### config.mk
export PLATFORM = asap7
export DESIGN_NAME = bram_fifo
export DESIGN_NICKNAME = d
export VERILOG_FILES = /design/src/rtl/bram_fifo.sv
export SDC_FILE = /design/constraint.sdc
export NUM_CORES = 1
export LEC_CHECK = 0
export ABC_AREA = 1
export BUFFER_PORTS_ARGS = -buffer_cell BUFx2_ASAP7_75t_R
export CORE_UTILIZATION = 47
export CORNER = BC
export CTS_BUF_LIST = BUFx4_ASAP7_75t_R BUFx8_ASAP7_75t_R
export DETAILED_ROUTE_END_ITERATION = 7
export PLACE_DENSITY = 0.81
export SYNTH_ARGS = -nofsm -noshare
export SYNTH_HDL_FRONTEND = slang
export SYNTH_SLANG_ARGS = --single-unit
export TNS_END_PERCENT = 100
### constraint.sdc
# times in ps, capacitances in fF
create_clock -name clk -period 350 [get_ports clk]
set_input_delay 105 -clock clk [delete_from_list [all_inputs] [get_ports clk]]
set_output_delay 105 -clock clk [all_outputs]
set_load 0.5 [all_outputs]
### src/rtl/bram_fifo.sv
// First-word-fall-through FIFO in front of a simple-dual-port BRAM.
// A 2-entry output buffer hides the BRAM's 1-cycle read latency.
module bram_fifo #(
  parameter int WIDTH = 32,
  parameter int DEPTH = 128
) (
  input  logic                       clk,
  input  logic                       rst,
  input  logic                       flush,
  input  logic                       in_valid,
  output logic                       in_ready,
  input  logic [WIDTH-1:0]           in_data,
  output logic                       out_valid,
  input  logic                       out_ready,
  output logic [WIDTH-1:0]           out_data,
  output logic [$clog2(DEPTH)+1:0]   count,
  output logic                       wen,
  output logic [$clog2(DEPTH)-1:0]   waddr,
  output logic [WIDTH-1:0]           wline,
  output logic                       ren,
  output logic [$clog2(DEPTH)-1:0]   raddr,
  input  logic [WIDTH-1:0]           rline
);

  localparam int AW = $clog2(DEPTH);
  localparam int CW = AW + 2;
  localparam logic [AW:0] FULL = (AW+1)'(DEPTH);

  logic [AW-1:0]  wptr;
  logic [AW-1:0]  rptr;
  logic [AW:0]    ram_cnt;
  logic           inflight;
  logic [WIDTH-1:0] ob [2];
  logic           head;
  logic [1:0]     ob_cnt;

  logic       push;
  logic       pop;
  logic       issue;
  logic [2:0] occ;
  logic       wslot;

  assign in_ready  = (ram_cnt != FULL);
  assign out_valid = (ob_cnt != 2'd0);
  assign out_data  = ob[head];

  assign push = in_valid & in_ready;
  assign pop  = out_valid & out_ready;

  // Buffer slots already claimed after this cycle's pop.
  assign occ = {1'b0, ob_cnt}
             + {2'b0, inflight}
             - {2'b0, pop};
  assign issue = (ram_cnt != '0)
               && (occ < 3'd2);

  assign wslot = head ^ ob_cnt[0];

  assign wen   = push & ~flush & rst;
  assign waddr = wptr;
  assign wline = in_data;
  assign ren   = issue & ~flush;
  assign raddr = rptr;

  assign count = CW'(ram_cnt)
               + CW'(inflight)
               + CW'(ob_cnt);

  always_ff @(posedge clk or negedge rst) begin
    if (!rst) begin
      wptr     <= '0;
      rptr     <= '0;
      ram_cnt  <= '0;
      inflight <= 1'b0;
      head     <= 1'b0;
      ob_cnt   <= '0;
      ob[0]    <= '0;
      ob[1]    <= '0;
    end else if (flush) begin
      wptr     <= '0;
      rptr     <= '0;
      ram_cnt  <= '0;
      inflight <= 1'b0;
      head     <= 1'b0;
      ob_cnt   <= '0;
    end else begin
      if (push)
        wptr <= wptr + 1'b1;
      if (issue)
        rptr <= rptr + 1'b1;
      ram_cnt <= ram_cnt
               + (AW+1)'(push)
               - (AW+1)'(issue);
      inflight <= issue;
      if (inflight)
        ob[wslot] <= rline;
      if (pop)
        head <= ~head;
      ob_cnt <= ob_cnt
              + 2'(inflight)
              - 2'(pop);
    end
  end

endmodule

### asap7_excerpts/config.mk
# From asap7/config.mk (excerpt)
# The design's config.mk overrides what is set with ?=.
export DONT_USE_CELLS          = *x1p*_ASAP7* *xp*_ASAP7*
export DONT_USE_CELLS          += SDF* ICG*
export IO_PLACER_H             ?= M4
export IO_PLACER_V             ?= M5
export PLACE_DENSITY ?= 0.60
export MIN_ROUTING_LAYER       ?= M2
export MIN_CLK_ROUTING_LAYER   ?= M4
export MAX_ROUTING_LAYER       ?= M7
### asap7_excerpts/tech.lef
# From asap7/lef/asap7_tech_1x_201209.lef (excerpt)
LAYER M1
  TYPE ROUTING ;
  DIRECTION VERTICAL ;
  PITCH 0.036 ;
  WIDTH 0.018 ;
END M1
LAYER M2
  TYPE ROUTING ;
  DIRECTION HORIZONTAL ;
  WIDTH 0.018 ;
  PITCH 0.045 0.036 ;
END M2
LAYER M3
  TYPE ROUTING ;
  DIRECTION VERTICAL ;
  PITCH 0.036 ;
  WIDTH 0.018 ;
END M3
LAYER M4
  TYPE ROUTING ;
  DIRECTION HORIZONTAL ;
  PITCH 0.048 ;
  WIDTH 0.024 ;
END M4
LAYER M5
  TYPE ROUTING ;
  DIRECTION VERTICAL ;
  PITCH 0.048 ;
  WIDTH 0.024 ;
END M5
LAYER M6
  TYPE ROUTING ;
  DIRECTION HORIZONTAL ;
  PITCH 0.064 ;
  WIDTH 0.032 ;
END M6
LAYER M7
  TYPE ROUTING ;
  DIRECTION VERTICAL ;
  PITCH 0.064 ;
  WIDTH 0.032 ;
  TYPE ROUTING ;
  DIRECTION VERTICAL ;
END M7
# From asap7/lef/asap7sc7p5t_28_R_1x_220121a.lef (excerpt)
SITE asap7sc7p5t
  CLASS CORE ;
  SIZE 0.054 BY 0.270 ;
END asap7sc7p5t
### asap7_excerpts/setRC.tcl
# From asap7/setRC.tcl (excerpt)
# kohm/um and fF/um, for estimates until the routed wires are extracted.
set_layer_rc -layer M2 -resistance 4.62311E-02 -capacitance 1.84542E-01
set_layer_rc -layer M3 -resistance 3.63251E-02 -capacitance 1.53955E-01
set_layer_rc -layer M4 -resistance 2.03083E-02 -capacitance 1.89434E-01
set_layer_rc -layer M5 -resistance 1.93005E-02 -capacitance 1.71593E-01
set_layer_rc -layer M6 -resistance 1.18619E-02 -capacitance 1.76146E-01
set_layer_rc -layer M7 -resistance 1.25311E-02 -capacitance 1.47030E-01
set_wire_rc -signal -resistance 3.23151E-02 -capacitance 1.73323E-01
set_wire_rc -clock -resistance 5.13971E-02 -capacitance 1.44549E-01
### asap7_excerpts/cells.lib
/* An excerpt, not the whole library; the values are those that the flow read. It holds, for a
   selection of cell families, the type with the most instances after synthesis (run 1). Some cells
   of the worst setup path after layout (run 1) are included. Some of that path's arcs have their
   delay table, with only the index points near the path's slews and loads. All files have the units
   and conditions of the first. Other cells, attributes and tables are omitted. */
/* asap7/lib/NLDM/asap7sc7p5t_AO_RVT_FF_nldm_211120.lib.gz */
library (asap7sc7p5t_AO_RVT_FF_nldm_211120) {
  delay_model : table_lookup;
  capacitive_load_unit (1,ff);
  leakage_power_unit : "1pW";
  time_unit : "1ps";
  voltage_unit : "1V";
  nom_temperature : 0;
  nom_voltage : 0.77;
  operating_conditions (PVT_0P77V_0C) {
    process : 1;
    temperature : 0;
    voltage : 0.77;
  }
  cell (AO21x1_ASAP7_75t_R) {
    area : 0.08748;
    leakage_power () {
      value : 82.0151;
    }
    pin (Y) {
      direction : output;
      function : "(A1 * A2) + (B)";
    }
    pin (A1) {
      direction : input;
      capacitance : 0.620008;
      rise_capacitance : 0.620008;
      fall_capacitance : 0.611597;
    }
    pin (A2) {
      direction : input;
      capacitance : 0.634173;
      rise_capacitance : 0.634173;
      fall_capacitance : 0.634001;
    }
    pin (B) {
      direction : input;
      capacitance : 0.634463;
      rise_capacitance : 0.626818;
      fall_capacitance : 0.634463;
    }
  }
}
/* asap7/lib/NLDM/asap7sc7p5t_INVBUF_RVT_FF_nldm_220122.lib.gz */
library (asap7sc7p5t_INVBUF_RVT_FF_nldm_211120) {
  lu_table_template (delay_template_7x7_x1) {
    variable_1 : input_net_transition;
    variable_2 : total_output_net_capacitance;
  }
  cell (BUFx2_ASAP7_75t_R) {
    area : 0.0729;
    leakage_power () {
      value : 86.9786;
    }
    pin (Y) {
      direction : output;
      function : "A";
    }
    pin (A) {
      direction : input;
      capacitance : 0.577042;
      rise_capacitance : 0.577042;
      fall_capacitance : 0.576706;
    }
  }
  cell (BUFx3_ASAP7_75t_R) {
    area : 0.08748;
    pin (Y) {
      direction : output;
      function : "A";
      timing () {
        related_pin : "A";
        timing_sense : positive_unate;
        timing_type : combinational;
        cell_rise (delay_template_7x7_x1) {
          index_1 ("5, 10, 20");
          index_2 ("1.44, 2.88, 5.76");
          values ( \
            "11.5991, 13.2707, 16.1685", \
            "13.1278, 14.7776, 17.6644", \
            "15.8255, 17.495, 20.3944" \
          );
        }
      }
    }
    pin (A) {
      direction : input;
      capacitance : 0.693513;
      rise_capacitance : 0.693366;
      fall_capacitance : 0.693513;
    }
  }
  cell (INVx1_ASAP7_75t_R) {
    area : 0.04374;
    leakage_power () {
      value : 32.6162;
    }
    pin (Y) {
      direction : output;
      function : "!A";
      timing () {
        related_pin : "A";
        timing_sense : negative_unate;
        timing_type : combinational;
        cell_fall (delay_template_7x7_x1) {
          index_1 ("10, 20, 40, 80");
          index_2 ("0.72, 1.44, 2.88, 5.76");
          values ( \
            "5.91043, 7.93671, 11.3697, 17.9746", \
            "7.4414, 10.1602, 14.3589, 21.2492", \
            "9.35102, 13.0167, 18.6943, 27.2499", \
            "11.6061, 16.525, 24.021, 35.6269" \
          );
        }
      }
    }
    pin (A) {
      direction : input;
      capacitance : 0.683716;
      rise_capacitance : 0.683678;
      fall_capacitance : 0.683716;
    }
  }
}
/* asap7/lib/NLDM/asap7sc7p5t_SIMPLE_RVT_FF_nldm_211120.lib.gz */
library (asap7sc7p5t_SIMPLE_RVT_FF_nldm_250407) {
  lu_table_template (delay_template_7x7) {
    variable_1 : input_net_transition;
    variable_2 : total_output_net_capacitance;
  }
  cell (NOR2x1_ASAP7_75t_R) {
    area : 0.08748;
    pin (Y) {
      direction : output;
      function : "(!A * !B)";
      timing () {
        related_pin : "A";
        timing_sense : negative_unate;
        timing_type : combinational;
        cell_fall (delay_template_7x7) {
          index_1 ("40, 80");
          index_2 ("1.44, 2.88");
          values ( \
            "16.8677, 21.8466", \
            "21.9238, 28.4973" \
          );
        }
      }
    }
    pin (A) {
      direction : input;
      capacitance : 1.08944;
      rise_capacitance : 1.05275;
      fall_capacitance : 1.08944;
    }
    pin (B) {
      direction : input;
      capacitance : 1.10419;
      rise_capacitance : 1.10419;
      fall_capacitance : 1.10223;
    }
  }
}
/* asap7/lib/NLDM/asap7sc7p5t_SEQ_RVT_FF_nldm_220123.lib */
library (asap7sc7p5t_SEQ_RVT_FF_nldm_220123) {
  lu_table_template (delay_template_7x7) {
    variable_1 : input_net_transition;
    variable_2 : total_output_net_capacitance;
  }
  cell (DFFASRHQNx1_ASAP7_75t_R) {
    area : 0.37908;
    leakage_power () {
      value : 190.671;
    }
    pin (QN) {
      direction : output;
      function : "IQN";
      timing () {
        related_pin : "CLK";
        timing_sense : non_unate;
        timing_type : rising_edge;
        cell_rise (delay_template_7x7) {
          index_1 ("5, 10, 20");
          index_2 ("0.72, 1.44, 2.88");
          values ( \
            "36.9439, 40.4758, 46.3054", \
            "38.459, 42.001, 47.8334", \
            "41.1668, 44.7092, 50.5411" \
          );
        }
      }
    }
    pin (CLK) {
      direction : input;
      capacitance : 0.503152;
      rise_capacitance : 0.503152;
      fall_capacitance : 0.502958;
    }
    pin (D) {
      direction : input;
      capacitance : 0.623429;
      rise_capacitance : 0.623429;
      fall_capacitance : 0.620511;
    }
    pin (RESETN) {
      direction : input;
      capacitance : 0.802909;
      rise_capacitance : 0.802909;
      fall_capacitance : 0.800303;
    }
    pin (SETN) {
      direction : input;
      capacitance : 1.16446;
      rise_capacitance : 1.16211;
      fall_capacitance : 1.16446;
    }
    ff (IQN,IQNN) {
      clear : "!SETN";
      clocked_on : "CLK";
      next_state : "!D";
      preset : "!RESETN";
    }
  }
}
# == The excerpt's cells in the synthesized netlist (run 1) ==
# synth_cell_usage
lib_cell,n,area_um2
DFFASRHQNx1,90,34.117
AO21x1,73,6.386
INVx1,69,3.018
BUFx2,56,4.082
NOR2x1,52,4.549
types not in the excerpt (29),205,21.710
all cells,545,73.862

# == Slew, load and delay along the final worst setup path (run 1) ==
# Extracted parasitics: loads include the wires, and delays are computed at the effective capacitance, not at the whole load.
# layout_launch
kind,reg2out
launch_clk_at_ps,48.0
# layout_arcs
lib_cell,pins,edges,input_wire_delay_ps,in_slew_ps,fanout,output_load_fF,arc_delay_ps,out_arrival_ps
DFFASRHQNx1,CLK->QN,rise->rise,0.0,18.9,2,2.08,46.9,94.9
INVx2,A->Y,rise->fall,0.1,22.6,2,3.21,10.6,105.6
FAx1,B->CON,fall->rise,0.3,13.5,1,0.85,18.0,123.9
INVx1,A->Y,rise->fall,0.1,26.1,1,2.31,13.8,137.7
FAx1,B->CON,fall->rise,0.1,17.7,2,2.01,25.4,163.3
NOR2x1,A->Y,rise->fall,0.1,40.5,2,2.13,19.2,182.6
NAND2x1,B->Y,fall->rise,0.2,25.1,2,2.16,16.2,199.1
NOR2x1,B->Y,rise->fall,0.2,22.0,2,2.35,14.2,213.5
AND2x4,B->Y,fall->fall,0.4,25.7,4,3.69,20.1,234.0
XOR2x2,A->Y,fall->rise,0.2,8.6,1,0.83,23.4,257.6
BUFx3,A->Y,rise->rise,0.1,7.2,1,0.66,11.4,269.0
# layout_capture
arrival_ps,269.1
t_required_ps,245.0
path_slack_ps,-24.1

==> impl_metrics.ini, run 1 <==
[sta]
finalHoldViolCount = 0
finalCritPeriodShare_pct = 107
worst_pin_slew_ps = 125
rsz0062_at_grt = yes
finalSetupTns_ps = -84.0
period_minus_slack_ps = 374
clock-skew-final_ps = 3.25
layout_setup_ws_ps = -24.1
finalMaxSlewViolations = 0
setup_viol = 6
clock.fmax_mhz = 2670
slew_headroom_pct = 61.1

[final_layout]
utilization_pct = 56.5
stdcell_count = 807
mostFrequentLayoutCells = DFFASRHQNx1, TIEHIx1, BUFx2
area_growth_pct = 18.5
antennaDiodeCount = 0
layout-drive-gt1-share_pct = 31.2
final_area_um2 = 87.5
finalNetCount = 784

[synth]
avgSynthCellArea_um2 = 0.136
ys_seq_area_share_pct = 46.2
mappedNetlistArea_um2 = 73.9
async_reset_ff_share_pct = 100
synth-seq-cells = 90
synth_compound_area_share_pct = 17.4
yosysWarningCount = 1
synthAdderAreaFrac_pct = 0.829
synth_cells = 545
synth.distinct_cells = 34
synthSimpleGateAreaFrac_pct = 21.3
synth_comb_area_leader = simple AND/OR/NAND/NOR gates
synth_xor_area_share_pct = 3.71
synth_flop_cell = DFFASRHQNx1

[detailed_routing]
wl_per_cell_um = 1.90
wl_mm = 1.53
antenna_left = 0
num_vias = 5220
drt-m2-wl_um = 545
routed-wl-m4_um = 161
route.m3.wl_um = 742
drtIter0Drc = 140
routed_via_density = 6.47
drc_errors = 0
first_pass_iters = 4
top_layer_used = M6

[floorplan]
core_um2 = 155
rows = 46
die_h_um = 14.5
chipWidth_um = 14.5
start_util_pct = 47.7
die-area_um2 = 211
boundaryPins = 160

[clock_tree]
cts_root_buf = BUFx4
clk_latency_ps = 49
htree_levels = 3
cts_buffers = 9
cts.sinks = 90
clk_pin_slew_worst_paths_ps = 19
cts_tree = built
clock_tree.buffer_depth = 2

[setup_path]
crit_path_max_fanout = 4
reg2reg_from = ram_cnt[2]
crit_family = simple AND/OR/NAND/NOR gates
cp_slowest_stage_delay_ps = 47
r2r_end = ram_cnt[4]
r2r_slack_ps = 51
critPathKind = reg2out
endpoint = count[6]
crit_chain = INVx2, FAx1, INVx1, FAx1, NOR2x1, NAND2x1, NOR2x1, AND2x4, XOR2x2, BUFx3
cp_num_buf_inv = 3
critical_path_depth = 10
crit_path_start = inflight
crit_required_ps = 245
arrival_ps = 269
rr_worst_depth = 15
start_kind = register
cpMaxStageDelayCell = DFFASRHQNx1
crit_path_end_kind = output pin

[grt]
grt-ovfl-total = 0
grt_max_degree = 51
grt_pass1_wl_mm = 2.43
grtUsageTotal_pct = 8.87
grt_pass1_vias = 5007

[power]
p_seq_share_pct = 37.2
p_int_mw = 1.22
p_leak_nw = 43.1
ir_worst_vdd_uv = 4660
pwr-share-comb_pct = 50.8
clkPwrFrac_pct = 12.0
power_mw = 1.91
switchingPower_mw = 0.691
switching_share_pct = 36.2
power.density_nw_per_um2 = 21800

[place]
dp_hpwl_mm = 1.09
gp_congestion = 0.559
dp.cells = 782
portBuffers = 95
place_area_um2 = 84.8

[min_path]
hp-class = reg2reg
min_path_cells = 2

[run_status]
status = finished with violations
violations = negative setup slack

[run]
cap_violations = 0
## synth_stat cells (2+ instances only)
library cell,number,area share [%]
AND2x2,8,0.95
AND2x4,3,0.59
AND3x1,44,5.2
AO21x1,73,8.6
AO22x1,3,0.53
AO32x1,2,0.32
AOI21x1,9,1.4
BUFx2,56,5.5
BUFx6f,2,0.39
DFFASRHQNx1,90,46
FAx1,3,0.83
INVx1,69,4.1
INVx2,5,0.39
NAND2x1,43,5.1
NAND2x2,4,0.79
NAND3x1,2,0.43
NOR2x1,52,6.2
NOR2x2,3,0.59
NOR3x1,2,0.43
OA21x2,39,5.4
OAI21x1,6,0.95
XNOR2x2,2,0.43
XOR2x2,14,3.0
## cell type report
class,instances,area (µm²)
fill,778,67.4
sequential,90,34.1
multi-input combinational,321,32.1
timing repair buffer,125,9.75
tie,90,3.94
inverter,75,3.40
tap,92,2.68
clock buffer,12,1.44
clock inverter,2,0.146
## sequential cells by signal, indices dropped and copies added (netlist names)
signal / count
head: 1
inflight: 1
ob: 64
ob_cnt: 2
raddr: 7
ram_cnt: 8
waddr: 7
## routing by layer
metal,global-route usage (%),vias to the layer above
M4,2.57,115
M1,-,1938
M2,19.7,2800
M6,0.275,0
M7,0,-
M3,17.7,349
M5,3.39,18
## worst min-delay path by stage
stage              from  endpoint  slack [ps]
2_1_floorplan  waddr[6]  waddr[6]          45
3_3_place_gp   waddr[6]  waddr[6]          46
3_5_place_dp     ob[42]    ob[42]          47
4_1_cts          ob[42]    ob[42]          48
5_1_grt          ob[53]    ob[53]          49
6_report         ob[61]    ob[61]          48
## through the flow
stage	hold WS [ps]	setup slack, ps
after global routing	49.0	-33.9
after floorplan	45.2	30.0
after detailed placement	47.4	2.35
after global placement	46.3	9.63
after CTS	47.8	-20.9
final	47.7	-24.1
## worst min-delay path, delay by kind of cell, from the launching register on
family | cells | cell delay (ps)
flip-flops | 1 | 40
AO/OA/AOI/OAI | 1 | 15
buffers and inverters | 1 | 7
## kinds of logic (layout without fill, tap and decap cells)
logic type      Yosys count  count (layout)
compound gates          133             133
xor+xnor                 17              17
fa+ha+maj                 3               3
buf+inv                 133             214
flops                    90              90
other cells               1              90
simple gates            168             168
## power by group through the flow
stage                     logic [mW]  registers (mW)  clock network, mW
after global placement         0.936           0.716                  0
after detailed placement       0.950           0.720                  0
after CTS                      0.968           0.710              0.232
after floorplan                0.759           0.701                  0
after global routing            1.02           0.718              0.243
final                          0.970           0.710              0.229
## what timing repair did
| item | in CTS | in global routing |
|---|---|---|
| hold buffers | 0 | 0 |
| pin swaps | 3 | 2 |
| endpoints found under the setup margin | 5 | 5 |
| resized for setup | 7 | 1 |
| setup buffers | 7 | 4 |
(Power assumes the default switching activity.)
==> run 2, diff against run 1 <==
--- a/config.mk
+++ b/config.mk
@@ -11,6 +11,7 @@
 export CORNER = BC
 export CTS_BUF_LIST = BUFx4_ASAP7_75t_R BUFx8_ASAP7_75t_R
 export DETAILED_ROUTE_END_ITERATION = 7
+export GPL_TIMING_DRIVEN = 0
 export PLACE_DENSITY = 0.81
 export SYNTH_ARGS = -nofsm -noshare
 export SYNTH_HDL_FRONTEND = slang
==> impl_metrics.ini, run 2 (same netlist as run 1, synthesis figures left out) <==
[floorplan]
boundaryPins = 160
chipWidth_um = 14.5
core_um2 = 155
die-area_um2 = 211
die_h_um = 14.5
rows = 46
start_util_pct = 47.7

[sta]
slew_headroom_pct = 68.7
rsz0062_at_grt = yes
finalCritPeriodShare_pct = 106
finalMaxSlewViolations = 0
worst_pin_slew_ps = 100
layout_setup_ws_ps = -22.1
clock.fmax_mhz = 2690
period_minus_slack_ps = 372
clock-skew-final_ps = 3.38
finalHoldViolCount = 0
setup_viol = 5

[power]
ir_worst_vdd_uv = 4680
p_leak_nw = 46.8
power.density_nw_per_um2 = 20700
power_mw = 1.94

[clock_tree]
clk_latency_ps = 49
clock_tree.buffer_depth = 2
cts_tree = built
cts.sinks = 90
cts_buffers = 9
clk_pin_slew_worst_paths_ps = 21
htree_levels = 3
hold_buffers = 0
cts_root_buf = BUFx4

[setup_path]
critPathKind = reg2out
crit_path_start = ob_cnt[0]
rr_worst_depth = 18
reg2reg_from = ob_cnt[0]
cp_num_buf_inv = 3
r2r_end = ram_cnt[4]
cp_slowest_stage_delay_ps = 52
crit_family = simple AND/OR/NAND/NOR gates
crit_required_ps = 245
start_kind = register
cpMaxStageDelayCell = DFFASRHQNx1
r2r_slack_ps = 37
crit_chain = INVx3, FAx1, INVx1, FAx1, NOR2x1, NAND2x1, NOR2x1, AND2x4, XOR2x2, BUFx3
crit_path_end_kind = output pin
crit_path_max_fanout = 4
arrival_ps = 267

[final_layout]
largestRegisters = ob: 64 flops, ram_cnt: 8 flops
layout_commonest_cell = BUFx2
layout-drive-gt1-share_pct = 38.2
top_register = ob
area_growth_pct = 26.6
finalNetCount = 862
mostFrequentLayoutCells = BUFx2, DFFASRHQNx1, TIEHIx1
largest_register_ffs = 64
utilization_pct = 60.4
antennaDiodeCount = 0

[detailed_routing]
wl_per_cell_um = 1.80
drtIter0Drc = 172
drc_errors = 0
num_vias = 5627
antenna_left = 0
first_pass_iters = 4
wl_mm = 1.60
routed_via_density = 6.34

[grt]
busiest_layer = M2
grt-ovfl-total = 0
grt_max_degree = 92
grt_pass1_wl_mm = 2.57
grtUsagem3_pct = 19.1
grtUsageTotal_pct = 9.42
grt_pass1_vias = 5505
use_m2_pct = 19.4
use_m4_pct = 3.36

[run_status]
violations = negative setup slack
status = finished with violations

[place]
pre_cts_ws_ps = -40.6
gp_congestion = 0.558
dp_hpwl_mm = 1.19
portBuffers = 127

[min_path]
holdPathEnd = ob[35]
hp-class = reg2reg
hp-start = ob[35]
min_path_cells = 2

[run]
cap_violations = 0
## run 2: worst max path at each step
stage,cells past startpoint,end
after global routing,10,count[6]
after global placement,3,wen
after detailed placement,3,wen
final,10,count[6]
after CTS,10,count[6]
after floorplan,15,ram_cnt[4]
## run 2: metrics by stage
stage / TNS [ps] / instances / hold slack, ps / cell area [µm²]
floorplan: 0 / 634 / 45.2 / 77.8
global placement: -39.1 / 853 / 46.4 / 89.7
finish: -75.3 / 887 / 47.6 / 93.5
CTS: -99.9 / 876 / 47.8 / 92.2
global route: -130 / 887 / 49.0 / 93.5
detailed placement: -47.1 / 853 / 47.3 / 89.7
## run 2: final cells by class
cell class	instances	area, µm²
clock inverters	7	0.831
clock buffers	9	0.919
flip-flops and latches	90	34.1
repair buffers	145	11.2
tie cells	90	3.94
multi-input cells	321	32.1
well taps	92	2.68
plain buffers	58	4.37
fillers	820	61.4
inverters	75	3.40
## run 2: routing by layer
layer | wire length (µm) | up-vias
M7 | 0 | -
M6 | 0 | 0
M5 | 104 | 0
M4 | 185 | 116
M3 | 782 | 441
M2 | 527 | 2974
M1 | - | 2096
## run 2: timing repair
action                                  4_1_cts  5_1_grt
gates resized for setup                       7        4
endpoints found under the setup margin        7        7
pin swaps                                     6        9
setup buffers                                 7       12
## run 2: report_power, final
group	internal [mW]	leakage [nW]	switching (mW)	total [mW]
logic	0.547	35.3	0.469	1.02
registers	0.591	10.4	0.106	0.697
clock network	0.0756	1.15	0.146	0.222
## run 2: worst reg2reg max path, delay by kind of cell, from the launching register on
| kind | cells | stage delay (ps) |
|---|---|---|
| DFF | 1 | 52 |
| buffers and inverters | 7 | 95 |
| and+or+nand+nor | 6 | 72 |
| AOI/OAI and AO/OA | 4 | 67 |
| adders and majority gates | 1 | 18 |
